`src/rtl/monkey_motion_pkg.sv`:
```
// Shared types and constants for the monkey sprite motion controller.
//   motion_state_t : GROUND / AIR / CLIMB encoding, also driven on motionState
//   EDGE_*         : bit positions inside HitEdgeCode and the latched hit vector
package monkey_motion_pkg;

  typedef enum logic [1:0] {
    GROUND = 2'd0,
    AIR    = 2'd1,
    CLIMB  = 2'd2
  } motion_state_t;

  localparam int unsigned EDGE_BOTTOM = 0;
  localparam int unsigned EDGE_RIGHT  = 1;
  localparam int unsigned EDGE_TOP    = 2;
  localparam int unsigned EDGE_LEFT   = 3;

  localparam int unsigned EDGE_W = 4;

endpackage

```
`src/rtl/frame_hit_latch.sv`:
```
// Per-frame sticky accumulator for collision edges and rope contact.
// Collision edges and rope contact are short pulses that can arrive anywhere in
// a frame; they are remembered until the next frame strobe, where the motion
// logic consumes them.
//   clk_i        : clock
//   rst_ni       : asynchronous active-low reset, drops any pending hits at once
//   sof_i        : frame strobe; sticky state is cleared on this cycle
//   hit_valid_i  : this cycle's collision counts (already qualified by caller)
//   hit_edge_i   : edge code of this cycle's collision
//   on_rope_i    : sprite overlaps a rope this cycle
//   hits_o       : sticky | current edge hits (meaningful on the sof_i cycle)
//   rope_o       : sticky | current rope contact
module frame_hit_latch
  import monkey_motion_pkg::*;
(
  input  logic              clk_i,
  input  logic              rst_ni,
  input  logic              sof_i,
  input  logic              hit_valid_i,
  input  logic [EDGE_W-1:0] hit_edge_i,
  input  logic              on_rope_i,
  output logic [EDGE_W-1:0] hits_o,
  output logic              rope_o
);

  logic [EDGE_W-1:0] hits_q, hits_d;
  logic              rope_q, rope_d;
  logic [EDGE_W-1:0] hits_cur;

  assign hits_cur = hit_valid_i ? hit_edge_i : '0;

  // The evaluated value includes this cycle so a hit arriving together with the
  // frame strobe is not lost.
  assign hits_o = hits_q | hits_cur;
  assign rope_o = rope_q | on_rope_i;

  always_comb begin
    hits_d = hits_o;
    rope_d = rope_o;
    if (sof_i) begin
      hits_d = '0;
      rope_d = 1'b0;
    end
  end

  always_ff @(posedge clk_i or negedge rst_ni) begin
    if (!rst_ni) begin
      hits_q <= '0;
      rope_q <= 1'b0;
    end else begin
      hits_q <= hits_d;
      rope_q <= rope_d;
    end
  end

endmodule

```
`src/rtl/monkey_motion_fsm.sv`:
```
// Player-sprite motion controller. Collision/rope contacts gathered during a
// frame are resolved once per startOfFrame by a GROUND/AIR/CLIMB machine that
// sets the speeds; positions are fixed-point integrators clamped to the screen.
//   clk, resetN      : clock, asynchronous active-low reset
//   startOfFrame     : one-cycle frame strobe; all state advances only here
//   left/right/up/downPressed : key levels
//   collision, num_hit, HitEdgeCode : collision pulse, score-digit qualifier, edge
//   onRope           : sprite overlaps a rope
//   topLeftX/Y       : sprite position in whole pixels (signed, floor)
//   motionState      : 0 GROUND, 1 AIR, 2 CLIMB
//   facingLeft       : last nonzero horizontal motion was to the left
module monkey_motion_fsm
  import monkey_motion_pkg::*;
#(
  parameter int INITIAL_X      = 280,
  parameter int INITIAL_Y      = 185,
  parameter int FP_SHIFT       = 6,
  parameter int WALK_SPEED     = 200,
  parameter int JUMP_SPEED     = 300,
  parameter int CLIMB_SPEED    = 100,
  parameter int GRAVITY        = 10,
  parameter int MAX_FALL_SPEED = 230,
  parameter int X_MIN          = -9,
  parameter int X_MAX          = 570,
  parameter int Y_FLOOR        = 400
) (
  input  logic               clk,
  input  logic               resetN,
  input  logic               startOfFrame,
  input  logic               leftPressed,
  input  logic               rightPressed,
  input  logic               upPressed,
  input  logic               downPressed,
  input  logic               collision,
  input  logic               num_hit,
  input  logic               onRope,
  input  logic [3:0]         HitEdgeCode,
  output logic signed [10:0] topLeftX,
  output logic signed [10:0] topLeftY,
  output logic [1:0]         motionState,
  output logic               facingLeft
);

  localparam int FpOne    = 2 ** FP_SHIFT;
  localparam int XInitFp  = INITIAL_X * FpOne;
  localparam int YInitFp  = INITIAL_Y * FpOne;
  localparam int XMinFp   = X_MIN * FpOne;
  localparam int XMaxFp   = X_MAX * FpOne;
  localparam int YFloorFp = Y_FLOOR * FpOne;

  // ---------------------------------------------------------------------------
  // Frame hit accumulation
  // ---------------------------------------------------------------------------
  logic [EDGE_W-1:0] hits;
  logic              rope;

  frame_hit_latch u_hit_latch (
    .clk_i       (clk),
    .rst_ni      (resetN),
    .sof_i       (startOfFrame),
    .hit_valid_i (collision & ~num_hit),
    .hit_edge_i  (HitEdgeCode),
    .on_rope_i   (onRope),
    .hits_o      (hits),
    .rope_o      (rope)
  );

  // ---------------------------------------------------------------------------
  // State
  // ---------------------------------------------------------------------------
  motion_state_t      state_q, state_d;
  logic signed [31:0] pos_x_q, pos_x_d;
  logic signed [31:0] pos_y_q, pos_y_d;
  logic signed [31:0] xspd_q, xspd_d;
  logic signed [31:0] yspd_q, yspd_d;
  logic               facing_q, facing_d;
  logic               up_prev_q, up_prev_d;

  // ---------------------------------------------------------------------------
  // Evaluated flags
  // ---------------------------------------------------------------------------
  logic ledge, head, wall_r, wall_l, jump_req;

  // Standing on the floor line counts as a ledge so the sprite rests there
  // instead of bouncing between AIR and the floor clamp.
  assign ledge    = hits[EDGE_BOTTOM] | (pos_y_q >= YFloorFp);
  assign head     = hits[EDGE_TOP];
  assign wall_r   = hits[EDGE_RIGHT];
  assign wall_l   = hits[EDGE_LEFT];
  assign jump_req = upPressed & ~up_prev_q;

  // ---------------------------------------------------------------------------
  // State machine and vertical speed
  // ---------------------------------------------------------------------------
  motion_state_t      state_fsm;
  logic signed [31:0] yspd_fsm;
  logic signed [31:0] yspd_grav;

  assign yspd_grav = yspd_q + GRAVITY;

  always_comb begin
    state_fsm = state_q;
    yspd_fsm  = yspd_q;
    unique case (state_q)
      GROUND: begin
        if (rope && (upPressed || downPressed)) begin
          state_fsm = CLIMB;
          yspd_fsm  = '0;
        end else if (jump_req) begin
          state_fsm = AIR;
          yspd_fsm  = -JUMP_SPEED;
        end else if (!ledge) begin
          state_fsm = AIR;
          yspd_fsm  = '0;
        end else begin
          yspd_fsm = '0;
        end
      end
      AIR: begin
        if (rope && upPressed) begin
          state_fsm = CLIMB;
          yspd_fsm  = '0;
        end else if (ledge && (yspd_q >= 0)) begin
          state_fsm = GROUND;
          yspd_fsm  = '0;
        end else if (head && (yspd_q < 0)) begin
          yspd_fsm = '0;
        end else if (yspd_grav > MAX_FALL_SPEED) begin
          yspd_fsm = MAX_FALL_SPEED;
        end else begin
          yspd_fsm = yspd_grav;
        end
      end
      CLIMB: begin
        if (!rope || leftPressed || rightPressed) begin
          state_fsm = AIR;
          yspd_fsm  = '0;
        end else if (upPressed && !downPressed) begin
          yspd_fsm = -CLIMB_SPEED;
        end else if (downPressed && !upPressed) begin
          yspd_fsm = CLIMB_SPEED;
        end else begin
          yspd_fsm = '0;
        end
      end
      default: begin
        state_fsm = AIR;
        yspd_fsm  = '0;
      end
    endcase
  end

  // ---------------------------------------------------------------------------
  // Position integration and clamps (uses the speeds from the previous frame)
  // ---------------------------------------------------------------------------
  logic signed [31:0] x_sum, y_sum, x_clamped;
  logic               floor_hit;

  assign x_sum     = pos_x_q + xspd_q;
  assign y_sum     = pos_y_q + yspd_q;
  assign floor_hit = (y_sum > YFloorFp);

  always_comb begin
    x_clamped = x_sum;
    if (x_sum < XMinFp) begin
      x_clamped = XMinFp;
    end else if (x_sum > XMaxFp) begin
      x_clamped = XMaxFp;
    end
  end

  // ---------------------------------------------------------------------------
  // Horizontal speed
  // ---------------------------------------------------------------------------
  motion_state_t      state_next;
  logic signed [31:0] xspd_walk, xspd_next;

  assign state_next = floor_hit ? GROUND : state_fsm;

  always_comb begin
    xspd_walk = '0;
    if (rightPressed && !leftPressed && !wall_r) begin
      xspd_walk = WALK_SPEED;
    end else if (leftPressed && !rightPressed && !wall_l) begin
      xspd_walk = -WALK_SPEED;
    end
  end

  assign xspd_next = (state_next == CLIMB) ? '0 : xspd_walk;

  // ---------------------------------------------------------------------------
  // Next-state: everything holds except on the frame strobe
  // ---------------------------------------------------------------------------
  always_comb begin
    state_d   = state_q;
    pos_x_d   = pos_x_q;
    pos_y_d   = pos_y_q;
    xspd_d    = xspd_q;
    yspd_d    = yspd_q;
    facing_d  = facing_q;
    up_prev_d = up_prev_q;
    if (startOfFrame) begin
      up_prev_d = upPressed;
      pos_x_d   = x_clamped;
      xspd_d    = xspd_next;
      if (xspd_next != 0) begin
        facing_d = (xspd_next < 0);
      end
      // The floor clamp overrides whatever the state machine decided.
      if (floor_hit) begin
        pos_y_d = YFloorFp;
        yspd_d  = '0;
        state_d = GROUND;
      end else begin
        pos_y_d = y_sum;
        yspd_d  = yspd_fsm;
        state_d = state_fsm;
      end
    end
  end

  always_ff @(posedge clk or negedge resetN) begin
    if (!resetN) begin
      state_q   <= AIR;
      pos_x_q   <= XInitFp;
      pos_y_q   <= YInitFp;
      xspd_q    <= '0;
      yspd_q    <= '0;
      facing_q  <= 1'b0;
      up_prev_q <= 1'b0;
    end else begin
      state_q   <= state_d;
      pos_x_q   <= pos_x_d;
      pos_y_q   <= pos_y_d;
      xspd_q    <= xspd_d;
      yspd_q    <= yspd_d;
      facing_q  <= facing_d;
      up_prev_q <= up_prev_d;
    end
  end

  // ---------------------------------------------------------------------------
  // Outputs: arithmetic shift floors toward minus infinity
  // ---------------------------------------------------------------------------
  assign topLeftX    = 11'(pos_x_q >>> FP_SHIFT);
  assign topLeftY    = 11'(pos_y_q >>> FP_SHIFT);
  assign motionState = state_q;
  assign facingLeft  = facing_q;

endmodule
```
`config.mk`:
```
export PLATFORM = asap7
export DESIGN_NAME = monkey_motion_fsm
export DESIGN_NICKNAME = d
export VERILOG_FILES = /design/src/rtl/monkey_motion_pkg.sv /design/src/rtl/frame_hit_latch.sv /design/src/rtl/monkey_motion_fsm.sv
export SDC_FILE = /design/constraint.sdc
export NUM_CORES = 1
export LEC_CHECK = 0
export ABC_AREA = 1
export BUFFER_PORTS_ARGS = -buffer_cell BUFx2_ASAP7_75t_R
export CORE_MARGIN = 1
export CORE_UTILIZATION = 23
export CORNER = BC
export DETAILED_ROUTE_END_ITERATION = 8
export GPL_TIMING_DRIVEN = 0
export PLACE_DENSITY_LB_ADDON = 0.25
export REMOVE_ABC_BUFFERS = 1
export SLEW_MARGIN = 10
export SYNTH_ARGS = -nofsm -noshare
export SYNTH_HDL_FRONTEND = slang
export SYNTH_SLANG_ARGS = --single-unit
```
`constraint.sdc`:
```
# times in ps, capacitances in fF
create_clock -name clk -period 870 [get_ports clk]
set_clock_uncertainty 15 [all_clocks]
set_input_delay 87 -clock clk [delete_from_list [all_inputs] [get_ports clk]]
set_output_delay 87 -clock clk [all_outputs]
set_load 5 [all_outputs]
```
==> results.txt, run 1 <==
Synth Instances - 1,249
# resized after CTS - 0
largest net degree at the start of global routing - 46
RSZ-0062 raised after global routing - false
R2R Path End - pos_x_q[4]$_DFFE_PN0P_
DR WL/cell - 2.19 um
via count - 9,998
Yosys top cell by area - DFFASRHQNx1
Leak - 95.4 nW
Hold Crit Depth - 1
worst-margin pin slew - 248 ps
vias in the first global route - 9,529
clock latency on the worst-skew pair - 48 ps
period utilization - 0.773
fraction of the yosys area taken by sequential cells - 0.226
DRT Pass-1 Iters - 4
commonest non-fill, non-tap cell in the layout - INVx1
Final WS setup - 198 ps
Hold Path Class - reg -> reg
max frequency - 1490 MHz
CP Capture Type - flop
wire length of the first global-routing pass - 5260 um
status - complete, no violations
sink of the worst hold path - facingLeft$_DFFE_PN0P_
full die area - 754 um2
length of routed M3 wiring - 1730 um
CTS tree - built
commonest non-fill, non-tap cells in the layout - 189 x INVx1, 168 x NOR2x1, 156 x NAND2x1
Cell variety after synth - 38
CP startpoint - xspd_q[30]$_DFFE_PN0P_
Synth top area share - 0.226
H-tree Lvls - 3
reg2reg start - xspd_q[30]$_DFFE_PN0P_
M4 routed WL - 106 um
VDD IR max - 0.00336 V
Period minus WS final - 672 ps
Syn Area/Cell - 0.119 um2
setup violators final - 0
M2 wire length - 1520 um
PortBufs - 38
critical path class - reg -> reg
synthesized area - 149 um2
Horiz. Die Dim - 27.5 um
routability cong. - 0.558
die height - 27.5 um
CP Launch Type - flop
row count - 93
Antenna Cells - 0
Ports - 39
Req. time, crit path - 886 ps
Max Cap Viol - 0
pre-CTS setup slack - 196 ps
Sink Count - 89
CTS clock-pin slew for the worst setup and hold paths - 16 ps
Initial DRC Count - 141
Yosys reg bits - 89
postcts setup bufs - 0
crit-path max FO - 22
Worst R2R Path Depth - 19
CP Data Arrival Time - 688 ps
Max Transition Viols Final - 0
cells taking the most area after synthesis - DFFASRHQNx1 23%, XOR2x2 10%, NOR2x1 9.9%
Routed Antenna Nets - 0
Fin. Hold Viols - 0
Min-Delay Startpoint - facingLeft$_DFFE_PN0P_
# fillers - 3,015
worst reg2reg setup slack - 198 ps
total congestion overflow - 0
Via density - 6.39
Clock Tree Root - BUFx8
nets - 1,351
core box area - 637 um2
Inserted Clock Buffers - 9
worst-case clock buffer depth - 2
setup TNS - 0 ps
pwr dens - 11,800 mW/mm2
Area Growth Syn to Fin - 7.98%
Warnings, synthesis - 1
layout cell share with drive strength beyond 1 - 0.222
All-Layer GR Usage - 0.0556
HPWL Detailed - 2730 um
Post-CTS Hold Buffers - 0
DRC violations left - 0
Slew headroom - 0.226
Starting Density - 0.234
Routed WL - 3420 um
## per-layer routing
metal / part of all wire / global-route usage / vias up
M1: - / - / 3958
M2: 0.44 / 0.132 / 5730
M3: 0.50 / 0.116 / 260
M4: 0.031 / 0.00913 / 50
M5: 0.021 / 0.0126 / 0
M6: 0 / 0 / 0
M7: 0 / 0 / -
## metrics by stage
| stage | total power, mW | cells | instance area (um2) | hold WS [ps] | util |
|---|---|---|---|---|---|
| after floorplan | 1.59 | 1271 | 147 | 22.0 | - |
| after global placement | 1.80 | 1542 | 157 | 23.7 | 0.246 |
| final | 1.90 | 1564 | 161 | 23.7 | 0.253 |
| after global routing | 2.00 | 1564 | 161 | 24.7 | 0.253 |
| after detailed placement | 1.80 | 1548 | 158 | 23.8 | 0.248 |
| after CTS | 1.93 | 1564 | 161 | 24.1 | 0.253 |
## worst max-delay path by stage
stage	depth (start not counted)	slack, ps	endpoint
after floorplan	19	268	pos_x_q[3]$_DFFE_PN0P_
after global placement	5	137	yspd_q[20]$_DFFE_PN0P_
after detailed placement	19	196	pos_x_q[4]$_DFFE_PN0P_
after CTS	19	191	pos_x_q[3]$_DFFE_PN0P_
after global routing	19	161	pos_x_q[3]$_DFFE_PN0P_
final	19	198	pos_x_q[4]$_DFFE_PN0P_
## cell usage after synthesis, drive strengths merged
library cell / count
XOR2: 93
INV: 195
AO21: 35
AOI22: 4
OR2: 12
OAI22: 7
XNOR2: 34
NAND2: 160
NOR2: 179
AND5: 4
NOR3: 4
AOI211: 1
BUF: 66
OR4: 11
AOI21: 108
FA: 11
AO22: 23
AND4: 5
NAND3: 22
OAI21: 97
OR3: 5
OR5: 2
MAJ: 8
OA21: 15
AND3: 18
TIEHI: 1
AO221: 1
DFFASRHQN: 89
AND2: 39
## kinds of logic (layout without fill, tap and decap cells)
group / after synthesis / after routing / synth area share
DFF: 89 / 89 / 0.226
and+or+nand+nor: 461 / 461 / 0.292
AOI/OAI and AO/OA: 291 / 291 / 0.226
other: 1 / 89 / 0.000293
buffers and inverters: 261 / 255 / 0.0961
adders and majority gates: 19 / 19 / 0.0221
xor gates and xnor gates: 127 / 127 / 0.137
## state kept, by name (all words and copies together), names as in the netlist
| name | count |
|---|---|
| pos_y_q | 32 |
| yspd_q | 31 |
| pos_x_q | 14 |
| u_hit_latch.hits_q | 4 |
| xspd_q | 3 |
| motionState | 2 |
| facingLeft | 1 |
| u_hit_latch.rope_q | 1 |
| up_prev_q | 1 |
## where the power goes
group          switching [mW]  internal [mW]
registers               0.108          0.203
logic                   0.870          0.595
clock network          0.0684         0.0597
## worst max-delay path: stages (launching register included)
cell	delay (ps)
DFFASRHQNx1	127
INVx1	111
FAx1	54
INVx1	10
AO21x1	19
OAI21x1	8
INVx1	11
AO21x1	24
AOI21x1	19
OAI21x1	21
INVx1	21
FAx1	48
AND4x1	26
AND5x1	31
NAND3x1	10
NOR2x1	9
AOI21x1	11
NOR2x1	34
NAND2x1	20
OAI21x1	13
## cell type report
cell class / instances / area (um2) / share of cell area
multi-input cells: 898 / 101 / 0.627
flip-flops and latches: 89 / 33.7 / 0.210
inverters: 195 / 8.62 / 0.0535
well taps: 233 / 6.79 / 0.0422
repair buffers: 44 / 4.36 / 0.0271
tie cells: 89 / 3.89 / 0.0242
clock buffers: 10 / 1.81 / 0.0112
clock inverters: 6 / 0.787 / 0.00489
No activity file was read; power rests on OpenSTA's default activity.
==> run 2: changes to the inputs <==
- clock period: 870 -> 550 ps (I/O delays scaled with it)
==> run 2 against run 1 <==
Sequential share of layout area down 0.098 points. Worst setup slack got worse by 150 ps. Flip-flop and latch count unchanged. Worst hold slack worse by 17 ps. Critical path type unchanged. Largest cell class unchanged.
==> results.txt, run 2 (synthesis results as in run 1) <==
Comb power frac - 0.773 (was 0.769)
CP Data Arrival Time - 515 ps (was 688 ps)
max frequency - 2010 MHz (was 1490 MHz)
NetSw - 1.66 mW (was 1.05 mW)
core box area - 637 um2 (unchanged)
Inserted Clock Buffers - 9 (unchanged)
Sink Count - 89 (unchanged)
M4 routed WL - 115 um (was 106 um)
RSZ-0062 raised after global routing - false (unchanged)
Area Growth Syn to Fin - 8.49% (was 7.98%)
CTS clock-pin slew for the worst setup and hold paths - 16 ps (about the same)
Final Instance Area - 162 um2 (was 161 um2)
P_int - 1.36 mW (was 0.858 mW)
full die area - 754 um2 (unchanged)
worst reg2reg setup slack - 51 ps (was 198 ps)
setup TNS - 0 ps (unchanged)
Final Util - 0.254 (was 0.253)
Slew headroom - 0.201 (was 0.226)
worst-case clock buffer depth - 2 (unchanged)
DRT Pass-1 Iters - 4 (unchanged)
CP Launch Type - flop (unchanged)
period utilization - 0.906 (was 0.773)
Via density - 6.38 (was 6.39)
worst-margin pin slew - 256 ps (was 248 ps)
Crit path largest cell delay - 49 ps (was 127 ps)
WHS - 6.52 ps (was 23.7 ps)
VDD IR max - 0.00533 V (was 0.00336 V)
crit path buf inv count - 5 (was 4)
multi-input logic area - 101 um2 (unchanged)
wire length of the first global-routing pass - 5270 um (was 5260 um)
M2 wire length - 1510 um (was 1520 um)
critical path class - reg -> reg (unchanged)
commonest non-fill, non-tap cell in the layout - INVx1 (unchanged)
Clk pwr share - 0.067 (about the same)
HPWL Detailed - 2730 um (unchanged)
Max Transition Viols Final - 0 (unchanged)
Post-CTS Hold Buffers - 0 (unchanged)
Routed Antenna Nets - 0 (unchanged)
Non-Filler Instances - 1,571 (was 1,564)
top cell family by delay on the critical path - simple AND/OR/NAND/NOR gates (was buffers and inverters)
All-Layer GR Usage - 0.0558 (was 0.0556)
Fin. Hold Viols - 0 (unchanged)
vias in the first global route - 9,525 (was 9,529)
switching part of the total - 0.549 (about the same)
DP Cell Count - 1,548 (unchanged)
top sig layer - M5 (unchanged)
crit-path max FO - 15 (was 22)
cells along the critical path - BUFx6f -> INVx3 -> FAx1 -> INVx1 -> AO21x1 -> OAI21x1 -> INVx1 -> AO21x1 -> AOI21x1 -> OAI21x1 -> INVx1 -> FAx1 -> AND4x1 -> AND5x1 -> NAND3x1 -> NOR2x1 -> AOI21x1 -> NOR2x1 -> NAND2x1 -> OAI21x1 (was INVx1 -> FAx1 -> INVx1 -> AO21x1 -> OAI21x1 -> INVx1 -> AO21x1 -> AOI21x1 -> OAI21x1 -> INVx1 -> FAx1 -> AND4x1 -> AND5x1 -> NAND3x1 -> NOR2x1 -> AOI21x1 -> NOR2x1 -> NAND2x1 -> OAI21x1)
Flop pwr share - 0.160 (was 0.164)
clock latency on the worst-skew pair - 48 ps (about the same)
CP Capture Type - flop (unchanged)
Largest Register - pos_y_q (unchanged)
via count - 10,018 (was 9,998)
total congestion overflow - 0 (unchanged)
status - complete, no violations (unchanged)
Antenna Cells - 0 (unchanged)
Largest regs - pos_y_q (32), yspd_q (31), pos_x_q (14) (unchanged)
die height - 27.5 um (unchanged)
length of routed M3 wiring - 1730 um (about the same)
pwr dens - 18,700 mW/mm2 (was 11,800 mW/mm2)
layout cell share with drive strength beyond 1 - 0.227 (was 0.222)
Clock Tree Root - BUFx8 (unchanged)
commonest non-fill, non-tap cells in the layout - 188 x INVx1, 168 x NOR2x1, 156 x NAND2x1 (was 189 x INVx1, 168 x NOR2x1, 156 x NAND2x1)
Leak - 96.4 nW (was 95.4 nW)
DRC violations left - 0 (unchanged)
slowest CP cell - DFFASRHQNx1 (unchanged)
Hold Path Class - in -> async (was reg -> reg)
total area of sequential cells - 33.7 um2 (unchanged)
H-tree Lvls - 3 (unchanged)
placed cell area - 158 um2 (unchanged)
DR WL/cell - 2.18 um (was 2.19 um)
row count - 93 (unchanged)
Starting Density - 0.234 (unchanged)
Routed WL - 3430 um (was 3420 um)
nets - 1,358 (was 1,351)
Req. time, crit path - 566 ps (was 886 ps)
largest net degree at the start of global routing - 46 (unchanged)
Initial DRC Count - 142 (was 141)
Horiz. Die Dim - 27.5 um (unchanged)
setup violators final - 0 (unchanged)
# fillers - 3,024 (was 3,015)
Max Cap Viol - 0 (unchanged)
routability cong. - 0.558 (unchanged)
max reg flops - 32 (unchanged)
CTS tree - built (unchanged)
PortBufs - 38 (unchanged)
Ports - 39 (unchanged)
Period minus WS final - 499 ps (was 672 ps)
-- run 2: area by class of cell --
class                      instances  area share
timing repair buffer              51      0.0315
sequential                        89       0.209
tie                               89      0.0241
clock buffer                      10      0.0112
tap                              233      0.0420
multi-input combinational        898       0.624
inverter                         195      0.0535
clock inverter                     6     0.00487
-- run 2: worst paths after layout --
path,from,end,cells past startpoint
max in group asynchronous,resetN,pos_y_q[6]$_DFFE_PN1P_,3
worst max-delay path,xspd_q[30]$_DFFE_PN0P_,pos_x_q[4]$_DFFE_PN0P_,20
worst min-delay path,resetN,yspd_q[19]$_DFFE_PN0P_,2
worst min register to register,facingLeft$_DFFE_PN0P_,facingLeft$_DFFE_PN0P_,1
worst max register to register,xspd_q[30]$_DFFE_PN0P_,pos_x_q[4]$_DFFE_PN0P_,20
min in group clk,onRope,u_hit_latch.rope_q$_DFF_PN0_,3
-- run 2: what timing repair did --
item,CTS,global route
setup buffers,1,6
endpoints found under the setup margin,13,4
gates resized for setup,2,0
-- run 2: through the flow --
| step | power (mW) | worst slack, ps |
|---|---|---|
| 6_report | 3.02 | 51.5 |
| 5_1_grt | 3.17 | 30.3 |
| 4_1_cts | 3.05 | 0.0220 |
| 3_5_place_dp | 2.84 | -124 |
| 3_3_place_gp | 2.84 | -151 |
| 2_1_floorplan | 2.51 | -52.1 |
-- run 2: per-layer routing --
layer / vias to the layer above / track usage
M2: 5752 / 0.132
M6: 0 / 0
M5: 0 / 0.0126
M7: - / 0
M3: 249 / 0.116
M1: 3971 / -
M4: 46 / 0.00913
-- run 2: power by group through the flow --
stage                     logic, mW  registers, mW  clock network (mW)
final                          2.34          0.484               0.203
after global routing           2.46          0.496               0.215
after CTS                      2.35          0.492               0.208
after detailed placement       2.34          0.502                   0
after global placement         2.34          0.501                   0
after floorplan                2.04          0.474                   0
==> run 3: changes to the inputs <==
- CORE_UTILIZATION: 23 -> 30
- clock period: 550 -> 604 ps (I/O delays scaled with it)
==> run 3 against run 2 <==
Via count fell by 0.11%. Sequential share of layout area grew 0.41 points. Power down 10%. Routed wire length down 5.8%. Clock-buffer cell count is the same. Core utilization up 6.8 points. Die area shrank 22%. Worst hold slack improved by 3.9 ps. Final cell count shrank 4.8%. Combinational power shrank 10%. Largest cell class unchanged. Highest routed layer unchanged.
==> results.txt, run 3 (synthesis results as in run 1) <==
Clock Tree Root - BUFx8 (unchanged)
All-Layer GR Usage - 0.0686 (was 0.0558)
Non-Filler Instances - 1,495 (was 1,571)
Antenna Cells - 0 (unchanged)
Max Transition Viols Final - 0 (unchanged)
length of routed M3 wiring - 1620 um (was 1730 um)
slowest CP cell - DFFASRHQNx1 (unchanged)
pwr dens - 17,100 mW/mm2 (was 18,700 mW/mm2)
period utilization - 0.907 (was 0.906)
Via density - 6.69 (was 6.38)
Max Cap Viol - 0 (unchanged)
DR WL/cell - 2.16 um (was 2.18 um)
cells along the critical path - INVx2 -> FAx1 -> INVx1 -> AO21x1 -> OAI21x1 -> INVx1 -> AO21x1 -> AOI21x1 -> OAI21x1 -> INVx1 -> FAx1 -> AND4x1 -> AND5x1 -> NAND3x1 -> NOR2x1 -> AOI21x1 -> NOR2x1 -> NAND2x1 -> OAI21x1 (was BUFx6f -> INVx3 -> FAx1 -> INVx1 -> AO21x1 -> OAI21x1 -> INVx1 -> AO21x1 -> AOI21x1 -> OAI21x1 -> INVx1 -> FAx1 -> AND4x1 -> AND5x1 -> NAND3x1 -> NOR2x1 -> AOI21x1 -> NOR2x1 -> NAND2x1 -> OAI21x1)
wire length of the first global-routing pass - 5060 um (was 5270 um)
Routed Antenna Nets - 0 (unchanged)
full die area - 590 um2 (was 754 um2)
worst-case clock buffer depth - 2 (unchanged)
commonest non-fill, non-tap cells in the layout - 188 x INVx1, 168 x NOR2x1, 156 x NAND2x1 (unchanged)
Initial DRC Count - 180 (was 142)
CTS clock-pin slew for the worst setup and hold paths - 15 ps (was 16 ps)
H-tree Lvls - 3 (unchanged)
worst-margin pin slew - 253 ps (was 256 ps)
Slew headroom - 0.211 (was 0.201)
largest net degree at the start of global routing - 46 (unchanged)
max reg flops - 32 (unchanged)
crit-path max FO - 15 (unchanged)
nets - 1,351 (was 1,358)
# fillers - 2,418 (was 3,024)
CTS tree - built (unchanged)
vias in the first global route - 9,417 (was 9,525)
CP Capture Type - flop (unchanged)
Comb power frac - 0.773 (about the same)
Leak - 95.2 nW (was 96.4 nW)
CP Launch Type - flop (unchanged)
Horiz. Die Dim - 24.3 um (was 27.5 um)
Starting Density - 0.303 (was 0.234)
HPWL Detailed - 2600 um (was 2730 um)
Critical Path Sink - pos_x_q[4]$_DFFE_PN0P_ (unchanged)
Flop pwr share - 0.165 (was 0.160)
Largest regs - pos_y_q (32), yspd_q (31), pos_x_q (14) (unchanged)
reg2reg start - xspd_q[30]$_DFFE_PN0P_ (unchanged)
commonest non-fill, non-tap cell in the layout - INVx1 (unchanged)
total congestion overflow - 0 (unchanged)
Sink Count - 89 (unchanged)
P_int - 1.22 mW (was 1.36 mW)
Worst R2R Path Depth - 19 (was 20)
switching part of the total - 0.549 (about the same)
Routed WL - 3230 um (was 3430 um)
PortBufs - 38 (unchanged)
DRT Pass-1 Iters - 4 (unchanged)
row count - 82 (was 93)
clock latency on the worst-skew pair - 46 ps (was 48 ps)
CP Data Arrival Time - 565 ps (was 515 ps)
DP Cell Count - 1,478 (was 1,548)
die height - 24.3 um (was 27.5 um)
Ports - 39 (unchanged)
setup violators final - 0 (unchanged)
worst reg2reg setup slack - 56 ps (was 51 ps)
routability cong. - 0.577 (was 0.558)
RSZ-0062 raised after global routing - false (unchanged)
Post-CTS Hold Buffers - 0 (unchanged)
max frequency - 1830 MHz (was 2010 MHz)
Fin. Hold Viols - 0 (unchanged)
status - complete, no violations (unchanged)
Clk pwr share - 0.062 (was 0.067)
Area Growth Syn to Fin - 6.38% (was 8.49%)
Final Util - 0.322 (was 0.254)
Largest Register - pos_y_q (unchanged)
CP startpoint - xspd_q[30]$_DFFE_PN0P_ (unchanged)
Crit path largest cell delay - 85 ps (was 49 ps)
Inserted Clock Buffers - 9 (unchanged)
core box area - 493 um2 (was 637 um2)
Period minus WS final - 548 ps (was 499 ps)
M2 wire length - 1420 um (was 1510 um)
VDD IR max - 0.00429 V (was 0.00533 V)
Req. time, crit path - 621 ps (was 566 ps)
layout cell share with drive strength beyond 1 - 0.223 (was 0.227)
via count - 10,007 (was 10,018)
NetSw - 1.49 mW (was 1.66 mW)
M4 routed WL - 132 um (was 115 um)
R2R Path End - pos_x_q[4]$_DFFE_PN0P_ (unchanged)
Hold Path Class - in -> async (unchanged)
DRC violations left - 0 (unchanged)
critical path class - reg -> reg (unchanged)
run 3: per-stage QoR:
| step | setup WS [ps] | total power [mW] | hold slack (ps) | TNS (ps) | instance area [um2] |
|---|---|---|---|---|---|
| floorplan | 1.91 | 2.29 | 19.6 | 0 | 147 |
| global placement | -77.9 | 2.57 | 24.1 | -2507 | 155 |
| detailed placement | -61.1 | 2.57 | 24.2 | -495 | 156 |
| CTS | 48.2 | 2.74 | 8.65 | 0 | 159 |
| global route | 29.4 | 2.84 | 11.2 | 0 | 159 |
| finish | 56.3 | 2.72 | 10.5 | 0 | 159 |
run 3: worst min-delay path by stage:
stage / depth (start not counted) / from / to / slack [ps]
after global routing: 2 / resetN / pos_y_q[18]$_DFFE_PN0P_ / 11
final: 2 / resetN / pos_y_q[18]$_DFFE_PN0P_ / 10
after CTS: 2 / resetN / pos_y_q[18]$_DFFE_PN0P_ / 9
after floorplan: 0 / resetN / motionState[0]$_DFFE_PN1P_ / 20
after detailed placement: 1 / facingLeft$_DFFE_PN0P_ / facingLeft$_DFFE_PN0P_ / 24
after global placement: 1 / facingLeft$_DFFE_PN0P_ / facingLeft$_DFFE_PN0P_ / 24
run 3: timing repair:
action / CTS / global route
setup endpoints to repair: 13 / 0
setup buffers: 1 / 0
gates resized for setup: 1 / 0
hold endpoints to repair: 0 / 0
run 3: critical path, delay by kind of cell, from the launching register on:
family | cells | cell delay (ps)
simple gates | 6 | 128
fa+ha+maj | 2 | 88
flops | 1 | 85
buf+inv | 4 | 96
compound gates | 7 | 115
run 3: layout make-up:
cell class,instances,area [um2],share of cell area
Clock buffer,10,1.65,0.0104
Timing Repair Buffer,44,4.42,0.0279
Clock inverter,6,0.496,0.00313
Inverter,195,8.63,0.0544
Tap cell,164,4.78,0.0302
Sequential cell,89,33.7,0.213
Tie cell,89,3.89,0.0246
Multi-Input combinational cell,898,101,0.637
run 3: routing by layer:
metal  vias up  GRT usage  part of all wire
M7           -          0                 0
M6           0          0                 0
M5           0     0.0133             0.017
M4          39     0.0121             0.041
M3         270      0.141              0.50
M2        5740      0.166              0.44
M1        3958          -                 -
run 3: power by group through the flow:
stage	sequential [mW]	clock, mW	combinational, mW
2_1_floorplan	0.432	0	1.85
3_3_place_gp	0.458	0	2.11
3_5_place_dp	0.458	0	2.11
4_1_cts	0.449	0.173	2.12
5_1_grt	0.457	0.180	2.21
6_report	0.448	0.168	2.10
